==> config.mk <==
export PLATFORM = ihp-sg13g2
export DESIGN_NAME = pc_sequencer
export DESIGN_NICKNAME = d
export VERILOG_FILES = /design/src/rtl/pc_sequencer.sv
export SDC_FILE = /design/constraint.sdc
export NUM_CORES = 1
export LEC_CHECK = 0
export ABC_CLOCK_PERIOD_IN_PS = 3000
export BUFFER_PORTS_ARGS = -buffer_cell sg13g2_buf_2
export CAP_MARGIN = 20
export CORE_ASPECT_RATIO = 1.1
export CORE_UTILIZATION = 45
export CTS_BUF_LIST = sg13g2_buf_16
export DETAILED_ROUTE_END_ITERATION = 10
export GPL_ROUTABILITY_DRIVEN = 0
export PLACE_DENSITY = 0.73
export SLEW_MARGIN = 20
export SYNTH_ARGS = -nofsm -noshare
export SYNTH_HDL_FRONTEND = slang
export SYNTH_SLANG_ARGS = --single-unit
==> constraint.sdc <==
create_clock -name clk -period 3 [get_ports clk]
set_clock_uncertainty 0.05 [all_clocks]
set_input_delay 0.15 -clock clk [delete_from_list [all_inputs] [get_ports clk]]
set_output_delay 0.15 -clock clk [all_outputs]
set_load 0.01 [all_outputs]
==> src/rtl/pc_sequencer.sv <==
`default_nettype none
// ============================================================================
// Module   : pc_sequencer
// Brief    : Fetch-stage program counter with sequential advance, absolute
//            jump, relative branch and call/return through a circular
//            return-address stack. Sticky error flags for the control unit.
// Revision : 1.0 - initial release
// ============================================================================
module pc_sequencer #(
    parameter int               WIDTH      = 32,
    parameter int               STEP       = 4,
    parameter logic [WIDTH-1:0] RESET_ADDR = '0,
    parameter int               RAS_DEPTH  = 4
) (
    input  logic                             clk,
    input  logic                             clr_n,
    input  logic                             en,
    input  logic                             jmp,
    input  logic                             br,
    input  logic                             call,
    input  logic                             ret,
    input  logic [WIDTH-1:0]                 target,
    input  logic [WIDTH-1:0]                 offset,
    input  logic                             flag_clr,
    output logic [WIDTH-1:0]                 pc,
    output logic [WIDTH-1:0]                 pc_next,
    output logic [$clog2(RAS_DEPTH+1)-1:0]   ras_cnt,
    output logic                             ras_ovf,
    output logic                             ras_unf,
    output logic                             align_err
);

    localparam int               c_CW        = $clog2(RAS_DEPTH + 1);
    localparam int               c_PW        = $clog2(RAS_DEPTH);
    localparam logic [WIDTH-1:0] c_STEP      = WIDTH'(STEP);
    localparam logic [WIDTH-1:0] c_MASK      = WIDTH'(STEP - 1);
    localparam logic [c_CW-1:0]  c_FULL      = c_CW'(RAS_DEPTH);
    localparam logic [c_PW-1:0]  c_LAST_SLOT = c_PW'(RAS_DEPTH - 1);

    logic [WIDTH-1:0] r_pc;
    logic [WIDTH-1:0] r_ras [RAS_DEPTH];
    logic [c_PW-1:0]  r_sp;          // next slot to write; top of stack is r_sp-1
    logic [c_CW-1:0]  r_cnt;
    logic             r_ovf;
    logic             r_unf;
    logic             r_aln;

    logic [WIDTH-1:0] w_seq;
    logic [WIDTH-1:0] w_top;
    logic [WIDTH-1:0] w_dest;
    logic [WIDTH-1:0] w_next;
    logic [c_PW-1:0]  w_sp_inc;
    logic [c_PW-1:0]  w_sp_dec;
    logic             w_chk;
    logic             w_push;
    logic             w_pop;
    logic             w_set_ovf;
    logic             w_set_unf;
    logic             w_set_aln;

    // Circular pointer arithmetic; depth need not be a power of two.
    assign w_sp_inc = (r_sp == c_LAST_SLOT) ? '0 : r_sp + c_PW'(1);
    assign w_sp_dec = (r_sp == '0) ? c_LAST_SLOT : r_sp - c_PW'(1);
    assign w_seq    = r_pc + c_STEP;
    assign w_top    = r_ras[w_sp_dec];

    // Command decode in priority order ret > call > jmp > br > sequential.
    always_comb begin
        w_dest    = w_seq;
        w_chk     = 1'b0;
        w_push    = 1'b0;
        w_pop     = 1'b0;
        w_set_ovf = 1'b0;
        w_set_unf = 1'b0;
        if (ret) begin
            if (r_cnt != '0) begin
                w_pop  = 1'b1;
                w_dest = w_top;
            end else begin
                w_set_unf = 1'b1;
            end
        end else if (call) begin
            w_push    = 1'b1;
            w_set_ovf = (r_cnt == c_FULL);
            w_dest    = target;
            w_chk     = 1'b1;
        end else if (jmp) begin
            w_dest = target;
            w_chk  = 1'b1;
        end else if (br) begin
            w_dest = r_pc + offset;
            w_chk  = 1'b1;
        end
        // Returned addresses were pushed as pc+STEP and are already aligned.
        w_set_aln = w_chk & (|(w_dest & c_MASK));
        w_next    = w_chk ? (w_dest & ~c_MASK) : w_dest;
    end

    // PC, stack pointer and occupancy advance only on enabled edges.
    always_ff @(posedge clk or negedge clr_n) begin
        if (!clr_n) begin
            r_pc  <= RESET_ADDR;
            r_sp  <= '0;
            r_cnt <= '0;
        end else if (en) begin
            r_pc <= w_next;
            if (w_push) begin
                r_sp <= w_sp_inc;
                if (r_cnt != c_FULL) begin
                    r_cnt <= r_cnt + c_CW'(1);
                end
            end else if (w_pop) begin
                r_sp  <= w_sp_dec;
                r_cnt <= r_cnt - c_CW'(1);
            end
        end
    end

    // Stack storage; when full the write slot holds the oldest entry.
    always_ff @(posedge clk) begin
        if (clr_n && en && w_push) begin
            r_ras[r_sp] <= w_seq;
        end
    end

    // Sticky flags: enabled set beats flag_clr, which works regardless of en.
    always_ff @(posedge clk or negedge clr_n) begin
        if (!clr_n) begin
            r_ovf <= 1'b0;
            r_unf <= 1'b0;
            r_aln <= 1'b0;
        end else begin
            r_ovf <= (en & w_set_ovf) | (r_ovf & ~flag_clr);
            r_unf <= (en & w_set_unf) | (r_unf & ~flag_clr);
            r_aln <= (en & w_set_aln) | (r_aln & ~flag_clr);
        end
    end

    assign pc        = r_pc;
    assign pc_next   = w_next;
    assign ras_cnt   = r_cnt;
    assign ras_ovf   = r_ovf;
    assign ras_unf   = r_unf;
    assign align_err = r_aln;

endmodule
`default_nettype wire

==> results of run 1 <==
critical path: cells and delay by family (launching register included):
| kind | cells | cell delay (ns) |
|---|---|---|
| and+or+nand+nor | 7 | 1.39 |
| xor gates and xnor gates | 1 | 0.31 |
| buffers and inverters | 2 | 0.27 |
| AOI/OAI and AO/OA | 1 | 0.14 |
| DFF | 1 | 0.22 |
report_power, final:
| part | internal [mW] | switching, mW |
|---|---|---|
| sequential | 4.43 | 0.518 |
| clock | 2.37 | 0.885 |
| combinational | 1.83 | 2.28 |
timing repair:
item	CTS	global route
setup endpoints to repair	0	3
setup buffers	0	2
resized for setup	0	1
endpoints found under the hold margin	3	0
hold buffers	1	0
area by class of cell:
cell class | count | area (µm²) | area share (%)
multi-input combinational | 1002 | 10660 | 43.51
timing repair buffer | 266 | 2215 | 9.045
inverter | 36 | 196.0 | 0.8001
tie | 128 | 929.0 | 3.793
clock buffer | 49 | 2223 | 9.075
sequential | 168 | 8230 | 33.60
clock inverter | 8 | 43.55 | 0.1778
state kept, by name (all words and copies together) (netlist names):
| signal | flops |
|---|---|
| align_err | 1 |
| pc | 32 |
| r_ras | 128 |
| r_sp | 2 |
| ras_cnt | 3 |
| ras_ovf | 1 |
| ras_unf | 1 |
path summary, 6_finish.rpt:
check | to | slack (ns) | depth (start not counted)
worst min-delay path | pc[29] | 0.04 | 1
min in group clk | pc[22] | 0.06 | 3
max in group asynchronous | ras_ovf | 2.11 | 4
worst min register to register | align_err | 0.24 | 2
worst max-delay path | pc_next[30] | 0.18 | 11
worst max register to register | pc[27] | 0.48 | 12
synth_stat cells (4+ instances only):
library cell,number
sg13g2_and2_1,24
sg13g2_a21o_1,20
sg13g2_nand2_1,107
sg13g2_nand2b_1,10
sg13g2_dfrbpq_1,168
sg13g2_inv_1,36
sg13g2_nor2_1,214
sg13g2_nor3_1,15
sg13g2_xnor2_1,59
sg13g2_mux2_1,35
sg13g2_and3_1,11
sg13g2_xor2_1,32
sg13g2_a221oi_1,10
sg13g2_buf_2,14
sg13g2_nor3_2,4
sg13g2_o21ai_1,111
sg13g2_buf_1,92
sg13g2_nand3b_1,4
sg13g2_mux2_2,6
sg13g2_mux4_1,32
sg13g2_buf_4,5
sg13g2_or2_1,13
sg13g2_a22oi_1,21
sg13g2_nor4_1,7
sg13g2_nand3_1,35
sg13g2_nor2b_1,13
sg13g2_a21oi_1,192
sg13g2_buf_8,12
sg13g2_nand4_1,16
per-stage QoR:
stage | hold slack, ns | util, % | instance area, µm² | worst slack (ns)
floorplan | 0.1810 | - | 21200 | 0.9810
detailed placement | 0.2335 | 50.07 | 22180 | 0.5050
global route | 0.0009612 | 55.28 | 24490 | 0.01288
CTS | 0.009882 | 55.22 | 24470 | 0.1735
global placement | 0.2359 | 50.07 | 22180 | 0.5701
finish | 0.03533 | 55.28 | 24490 | 0.1826
metal layers:
layer | global-route usage, % | up-vias
Metal5 | 0 | -
Metal3 | 15.30 | 316
Metal1 | - | 5251
Metal2 | 24.63 | 4911
Metal4 | 0.7187 | 2
kinds of logic (layout without fill, tap and decap cells):
kind of cell              after synthesis  after routing  synth area share [%]
DFF                                   168            168                 40.58
AOI/OAI and AO/OA                     354            354                 16.65
xor gates and xnor gates               91             91                 6.514
muxes                                  73             73                 9.735
and+or+nand+nor                       484            484                 19.62
other                                   1            128               0.03579
buffers and inverters                 160            359                 6.863
==> metrics.txt, run 1 <==
routed len/inst=28.33 µm; biggest cell delay along the critical path=0.40 ns; Metal2 WL=24.20 mm; count of final setup violators=0; post-route fraction of the period consumed by the critical path=93.91%; kind of capture point of the worst setup path=output pin; measured slew at the worst slew-check pin=0.7638 ns; CTS clk-pin slew, worst paths=0.02 ns; pin count of the biggest net entering global routing=17; die boundary height=257.7 µm; post-synthesis instance area=0.02028 mm²; via count=10,480; maximum root-to-sink buffer count=3; mean instance size in the synthesized netlist=15.24 µm²; area growth from synthesis to final layout=20.77%; total wire length=46.95 mm; number of max-fanout violations in the final report=1; post-DR vias/cell=6.325; violations in the final reports=max-fanout violations; number of diodes added for antenna fixing=0; via count of the first global-routing pass=10,410; final setup TNS=0 ns; share of layout cells above drive strength 1=12.67%; width of the chip=237.4 µm; CTS tree=built; number of cells in the design after placement=1,597; unrepaired setup endpoints after global routing=no; insertion delay to the later sink of the worst-skew pair=0.29 ns; Clock H-tree levels=5; layout net count=1,723; FILL cells=2,401; number of max-cap violations=0; total congestion overflow after global routing=0; cell row count=58; library cells used by synthesis=37; area of the core=0.04430 mm²; crit path max fanout=6; slowest library cell on the worst path=sg13g2_or4_1; start point of the critical path=pc[4]; Crit path required time=2.80 ns; final std cells w/o fill=1,657; overall track demand over capacity in global routing=9.929%; TritonRoute pass-1 iters=4; CP arrival=2.62 ns; maximum operating frequency=354.9 MHz; number of CTS-inserted buffers=49; dominant cell type by area after synthesis=sg13g2_dfrbpq_1; ys flop type=sg13g2_dfrbpq_1; top-level I/O count=142; Buffers on Ports=141; Hold WC Path Type=in -> async; most frequent cells in the layout=sg13g2_nor2_1 (214), sg13g2_a21oi_1 (191), sg13g2_dfrbpq_1 (168), sg13g2_buf_2 (144), sg13g2_tiehi (128); count of final hold-check violations=0; status=complete, but fails checks; wire length of the first global-routing pass=71.19 mm; PwrDens=503.1 mW/mm²; synthesized instance count=1,331; worst slew margin relative to its limit=69.54%; Final Slew Violations=0; total of warnings raised by yosys=1; ordered cell list for the critical path=buf_1, and4_1, nand4_1, or4_1, nor2_2, nand4_1, xnor2_1, a21oi_1, nand2_1, nand3b_1, buf_2; remaining routing DRC violations=0; fraction of the yosys area taken by sequential cells=40.58%; HPWL Detailed=37.25 mm; WS Path Type=reg -> out; most common library cell in the layout ignoring fill and taps=sg13g2_nor2_1; 1st-iter DRT viols=684; sum of Metal4 wire segment lengths after detailed routing=2.414 mm; Starting Density=45.77%; top-area cell type share of the netlist area=40.58%; kind of start point of the critical path=flip-flop; cell type with the highest occurrence count on the critical path=sg13g2_nand4_1; largest vdd supply drop=10,880 µV; final period demand of the worst path=2.817 ns; DR WL Metal3=20.34 mm; initial antenna violation count=0; leading cell types by total area after synthesis=sg13g2_dfrbpq_1 (41%), sg13g2_a21oi_1 (8.6%), sg13g2_nor2_1 (7.7%), sg13g2_mux4_1 (6.0%), sg13g2_o21ai_1 (5.0%); Power, Total=12.32 mW; static leakage=1402 nW; top routing layer used=Metal5; DRT antenna net count=0; Well Taps=0; root buffer cell=sg13g2_buf_16; die area=0.06117 mm²; launch point of the worst reg-to-reg path=pc[4]; count of state elements after synthesis=168; CTS sink cnt=168
No activity file was read; power rests on OpenSTA's default activity.
==> run 2: changes to the inputs <==
--- a/config.mk
+++ b/config.mk
@@ -8,12 +8,15 @@
 export ABC_CLOCK_PERIOD_IN_PS = 3000
 export BUFFER_PORTS_ARGS = -buffer_cell sg13g2_buf_2
 export CAP_MARGIN = 20
+export CELL_PAD_IN_SITES_DETAIL_PLACEMENT = 2
+export CELL_PAD_IN_SITES_GLOBAL_PLACEMENT = 2
 export CORE_ASPECT_RATIO = 1.1
-export CORE_UTILIZATION = 45
+export CORE_UTILIZATION = 42
 export CTS_BUF_LIST = sg13g2_buf_16
 export DETAILED_ROUTE_END_ITERATION = 10
 export GPL_ROUTABILITY_DRIVEN = 0
-export PLACE_DENSITY = 0.73
+export PLACE_DENSITY = 0.95
+export RECOVER_POWER = 50
 export SLEW_MARGIN = 20
 export SYNTH_ARGS = -nofsm -noshare
 export SYNTH_HDL_FRONTEND = slang
==> metrics.txt, run 2 (synthesis results as in run 1) <==
status=complete, but fails checks; violations in the final reports=max-fanout violations, negative setup slack; largest vdd supply drop=11,500 µV; Buffers on Ports=141; CTS sink cnt=168; WS Path Type=reg -> out; number of CTS-inserted buffers=49; Crit path required time=2.80 ns; static leakage=1540 nW; initial antenna violation count=0; Largest register FFs=128; DRT antenna net count=0; measured slew at the worst slew-check pin=0.5134 ns; pin count of the biggest net entering global routing=17; area of the core=0.04736 mm²; Metal2 WL=42.73 mm; maximum operating frequency=328.8 MHz; top routing layer used=Metal5; post-DR vias/cell=7.923; Clock H-tree levels=5; via count=13,450; die area=0.06491 mm²; area growth from synthesis to final layout=22.81%; count of final hold-check violations=0; overall track demand over capacity in global routing=15.90%; top register by number of flip-flops=r_ras; Starting Density=42.82%; 1st-iter DRT viols=1,672; Final Slew Violations=0; final setup TNS=-0.08046 ns; PwrDens=556.1 mW/mm²; most frequent cells in the layout=sg13g2_nor2_1 (211), sg13g2_a21oi_1 (189), sg13g2_dfrbpq_1 (168), sg13g2_buf_2 (152), sg13g2_buf_1 (149); Hold WC Path Type=in -> reg; routed len/inst=51.69 µm; final period demand of the worst path=3.041 ns; CP arrival=2.84 ns; width of the chip=244.5 µm; layout net count=1,764; crit path max fanout=6; number of diodes added for antenna fixing=0; kind of start point of the critical path=flip-flop; sum of Metal4 wire segment lengths after detailed routing=11.63 mm; number of max-fanout violations in the final report=1; total congestion overflow after global routing=0; total wire length=87.77 mm; kind of capture point of the worst setup path=output pin; insertion delay to the later sink of the worst-skew pair=0.32 ns; via count of the first global-routing pass=12,580; Well Taps=0; CTS tree=built; Worst Setup Slack, final=-0.04139 ns; worst slew margin relative to its limit=79.53%; post-route fraction of the period consumed by the critical path=101.4%; number of max-cap violations=0; count of final setup violators=3; root buffer cell=sg13g2_buf_16; maximum root-to-sink buffer count=3; FILL cells=2,949; cell row count=60; TritonRoute pass-1 iters=5; Reg area=0.008230 mm²; unrepaired setup endpoints after global routing=yes; share of layout cells above drive strength 1=13.66%; multi-input combinational cell area=0.01072 mm²; HPWL Detailed=48.00 mm; top-level I/O count=142; most common library cell in the layout ignoring fill and taps=sg13g2_nor2_1; CTS clk-pin slew, worst paths=0.02 ns; die boundary height=265.5 µm; wire length of the first global-routing pass=113.3 mm; DR WL Metal3=33.25 mm; utilization after layout=52.59%; remaining routing DRC violations=0
run 2: final timing paths:
kind / slack, ns / startpoint / end / depth (start not counted)
max: -0.04 / pc[8] / pc_next[12] / 13
min: 0.07 / target[22] / pc[22] / 3
max reg2reg: 0.18 / pc[5] / pc[31] / 15
min reg2reg: 0.26 / ras_ovf / ras_ovf / 2
max in group asynchronous: 1.76 / clr_n / pc[2] / 4
min in group asynchronous: 0.24 / clr_n / r_sp[0] / 1
run 2: what timing repair did:
item | 4_1_cts | 5_1_grt
setup endpoints to repair | 4 | 22
hold buffers | 1 | 0
setup buffers | 3 | 43
pin swaps | 2 | 20
gates resized for setup | 0 | 19
endpoints found under the hold margin | 2 | 0
run 2: layout make-up:
cell class | instances | share of cell area, %
clock buffers | 49 | 8.925
clock inverters | 8 | 0.1749
inverters | 36 | 0.7868
multi-input cells | 1002 | 43.06
flip-flops and latches | 168 | 33.05
tie cells | 128 | 3.730
repair buffers | 307 | 10.27
run 2: report_power, final:
group	switching, mW	internal [mW]	total (mW)
Sequential	0.725	4.43	5.15
Clock	1.07	2.38	3.45
Combinational	3.32	1.93	5.25
Total	5.11	8.74	13.8
run 2: through the flow:
step	cell area (µm²)	worst slack [ns]	total power [mW]	hold slack, ns	cells
final	24900	-0.04139	13.85	0.07160	1698
after CTS	24460	0.003700	13.03	0.02832	1655
after detailed placement	22160	0.4229	9.289	0.2461	1594
after global routing	24900	-0.2750	14.25	0.04911	1698
after global placement	22160	0.5851	8.937	0.2316	1594
after floorplan	21200	0.9810	7.762	0.1810	1458
run 2: worst max-delay path: stages (launching register included):
cell	delay, ns
sg13g2_dfrbpq_1	0.26
sg13g2_buf_2	0.17
sg13g2_xor2_1	0.21
sg13g2_nand3_1	0.18
sg13g2_nor2_1	0.12
sg13g2_or4_1	0.20
sg13g2_a21oi_1	0.13
sg13g2_o21ai_1	0.18
sg13g2_a21oi_1	0.14
sg13g2_nor2_1	0.15
sg13g2_xnor2_1	0.21
sg13g2_a221oi_1	0.17
sg13g2_o21ai_1	0.24
sg13g2_buf_2	0.16
run 2: per-layer routing:
layer   global-route usage (%)  vias to the layer above
Metal1                       -                     5341
Metal2                   41.75                     6926
Metal3                   21.49                     1156
Metal4                   2.658                       31
Metal5                       0                        -
==> run 3: changes to the inputs <==
--- a/config.mk
+++ b/config.mk
@@ -21,3 +21,4 @@
 export SYNTH_ARGS = -nofsm -noshare
 export SYNTH_HDL_FRONTEND = slang
 export SYNTH_SLANG_ARGS = --single-unit
+export TNS_END_PERCENT = 1
==> constraint.sdc (replaced) <==
create_clock -name clk -period 3 [get_ports clk]
set_clock_uncertainty 0.05 [all_clocks]
set_input_delay 0.45 -clock clk [delete_from_list [all_inputs] [get_ports clk]]
set_output_delay 0.45 -clock clk [all_outputs]
set_load 0.01 [all_outputs]
==> metrics.txt, run 3 (synthesis results as in run 1) <==
status=complete, but fails checks; violations in the final reports=max-fanout violations, negative setup slack; insertion delay to the later sink of the worst-skew pair=0.30 ns; power dissipated by switching net loads=5.164 mW; post-DR vias/cell=7.804; multi-input combinational cell area=0.01072 mm²; Buffers on Ports=141; largest vdd supply drop=12,220 µV; share of layout cells above drive strength 1=13.26%; Starting Density=42.82%; share of total power in sequential cells=37.4%; Clock H-tree levels=5; post-route fraction of the period consumed by the critical path=107.1%; design internal power=8.766 mW; CTS clk-pin slew, worst paths=0.02 ns; via count of the first global-routing pass=12,840; pin count of the biggest net entering global routing=17; unrepaired setup endpoints after global routing=yes; cell row count=60; measured slew at the worst slew-check pin=0.4866 ns; Hold WC Path Type=reg -> reg; worst hold-check slack=0.2676 ns; Well Taps=0; DRT antenna net count=0; slowest library cell on the worst path=sg13g2_or4_1; maximum root-to-sink buffer count=3; 1st-iter DRT viols=1,381; CTS sink cnt=168; CP arrival=2.71 ns; number of max-fanout violations in the final report=1; worst slew margin relative to its limit=80.59%; Worst Setup Slack, final=-0.2125 ns; CTS tree=built; HPWL Detailed=47.56 mm; WS Path Type=reg -> out; wire length of the first global-routing pass=115.4 mm; count of final setup violators=15; width of the chip=244.5 µm; number of max-cap violations=0; Final Slew Violations=0; total congestion overflow after global routing=0; most frequent cells in the layout=sg13g2_nor2_1 (210), sg13g2_buf_1 (191), sg13g2_a21oi_1 (189), sg13g2_dfrbpq_1 (159), sg13g2_buf_2 (140); area growth from synthesis to final layout=23.73%; biggest cell delay along the critical path=0.33 ns; FILL cells=2,953; die area=0.06491 mm²; count of final hold-check violations=0; total wire length=88.21 mm; final instance area=0.02509 mm²; Largest register FFs=128; DP Area=0.02231 mm²; remaining routing DRC violations=0; TritonRoute pass-1 iters=5; number of diodes added for antenna fixing=0; via count=13,480; clock power share=24.8%; top register by number of flip-flops=r_ras; Power, Total=13.93 mW; layout net count=1,793; top-level I/O count=142; PwrDens=555.3 mW/mm²; area of the core=0.04736 mm²; switching power share of the total=37.07%; kind of capture point of the worst setup path=output pin; most common library cell in the layout ignoring fill and taps=sg13g2_nor2_1; overall track demand over capacity in global routing=16.17%; Crit path required time=2.50 ns; crit path max fanout=7; die boundary height=265.5 µm; kind of start point of the critical path=flip-flop; Reg area=0.008246 mm²; final setup TNS=-1.387 ns; static leakage=1531 nW; ordered cell list for the critical path=buf_2, nand4_1, or2_2, or4_1, nor3_2, nand2_1, xor2_1, nand2_1, o21ai_1, a22oi_1, buf_2; Comb power frac=37.9%; number of CTS-inserted buffers=49; maximum operating frequency=311.3 MHz; initial antenna violation count=0; root buffer cell=sg13g2_buf_16; final period demand of the worst path=3.212 ns; routed len/inst=51.07 µm; worst-case setup slack after placement=-0.07400 ns
-- run 3: repair_timing --
item / in CTS / in global routing
setup buffers: 16 / 40
pin swaps: 17 / 29
hold buffers: 0 / 0
endpoints found under the setup margin: 18 / 21
hold endpoints to repair: 0 / 0
resized for setup: 7 / 20
-- run 3: stage by stage --
step,util [%],std cells
after global placement,47.11,1614
after floorplan,-,1458
after CTS,52.24,1687
after detailed placement,47.11,1614
after global routing,52.98,1727
final,52.98,1727
-- run 3: power by group through the flow --
| stage | Sequential (mW) | Combinational [mW] | Clock (mW) |
|---|---|---|---|
| global route | 5.26 | 5.54 | 3.52 |
| finish | 5.20 | 5.28 | 3.45 |
| global placement | 4.95 | 4.01 | 0 |
| CTS | 5.08 | 4.66 | 3.36 |
| floorplan | 4.72 | 3.04 | 0 |
| detailed placement | 5.03 | 4.29 | 0 |
-- run 3: area by class of cell --
type,count,share of cell area [%]
multi-input combinational,1002,42.71
inverter,36,0.7810
tie,128,3.702
clock buffer,49,8.858
clock inverter,8,0.1735
timing repair buffer,336,10.91
sequential,168,32.87
-- run 3: layer usage --
layer   vias up  GRT usage, %  wire length [µm]
Metal1     5393             -                 -
Metal5        -             0               151
Metal4       16         2.057             10750
Metal3     1074         22.05             34330
Metal2     6995         42.83             42970
-- run 3: path summary, 6_finish.rpt --
path | slack [ns] | start | endpoint | depth (start not counted)
worst max-delay path | -0.21 | pc[11] | pc_next[26] | 11
worst min-delay path | 0.27 | r_ras[3][22] | r_ras[3][22] | 2
worst min register to register | 0.27 | r_ras[3][22] | r_ras[3][22] | 2
min in group asynchronous | 0.44 | clr_n | pc[31] | 1
worst max register to register | 0.37 | pc[11] | pc[26] | 11
max in group asynchronous | 1.26 | clr_n | pc[14] | 5
-- run 3: critical path, delay by kind of cell, from the launching register on --
kind                      cells  cell delay [ns]
and+or+nand+nor               6             1.24
buffers and inverters         2             0.30
xor gates and xnor gates      1             0.33
AOI/OAI and AO/OA             2             0.30
DFF                           1             0.25
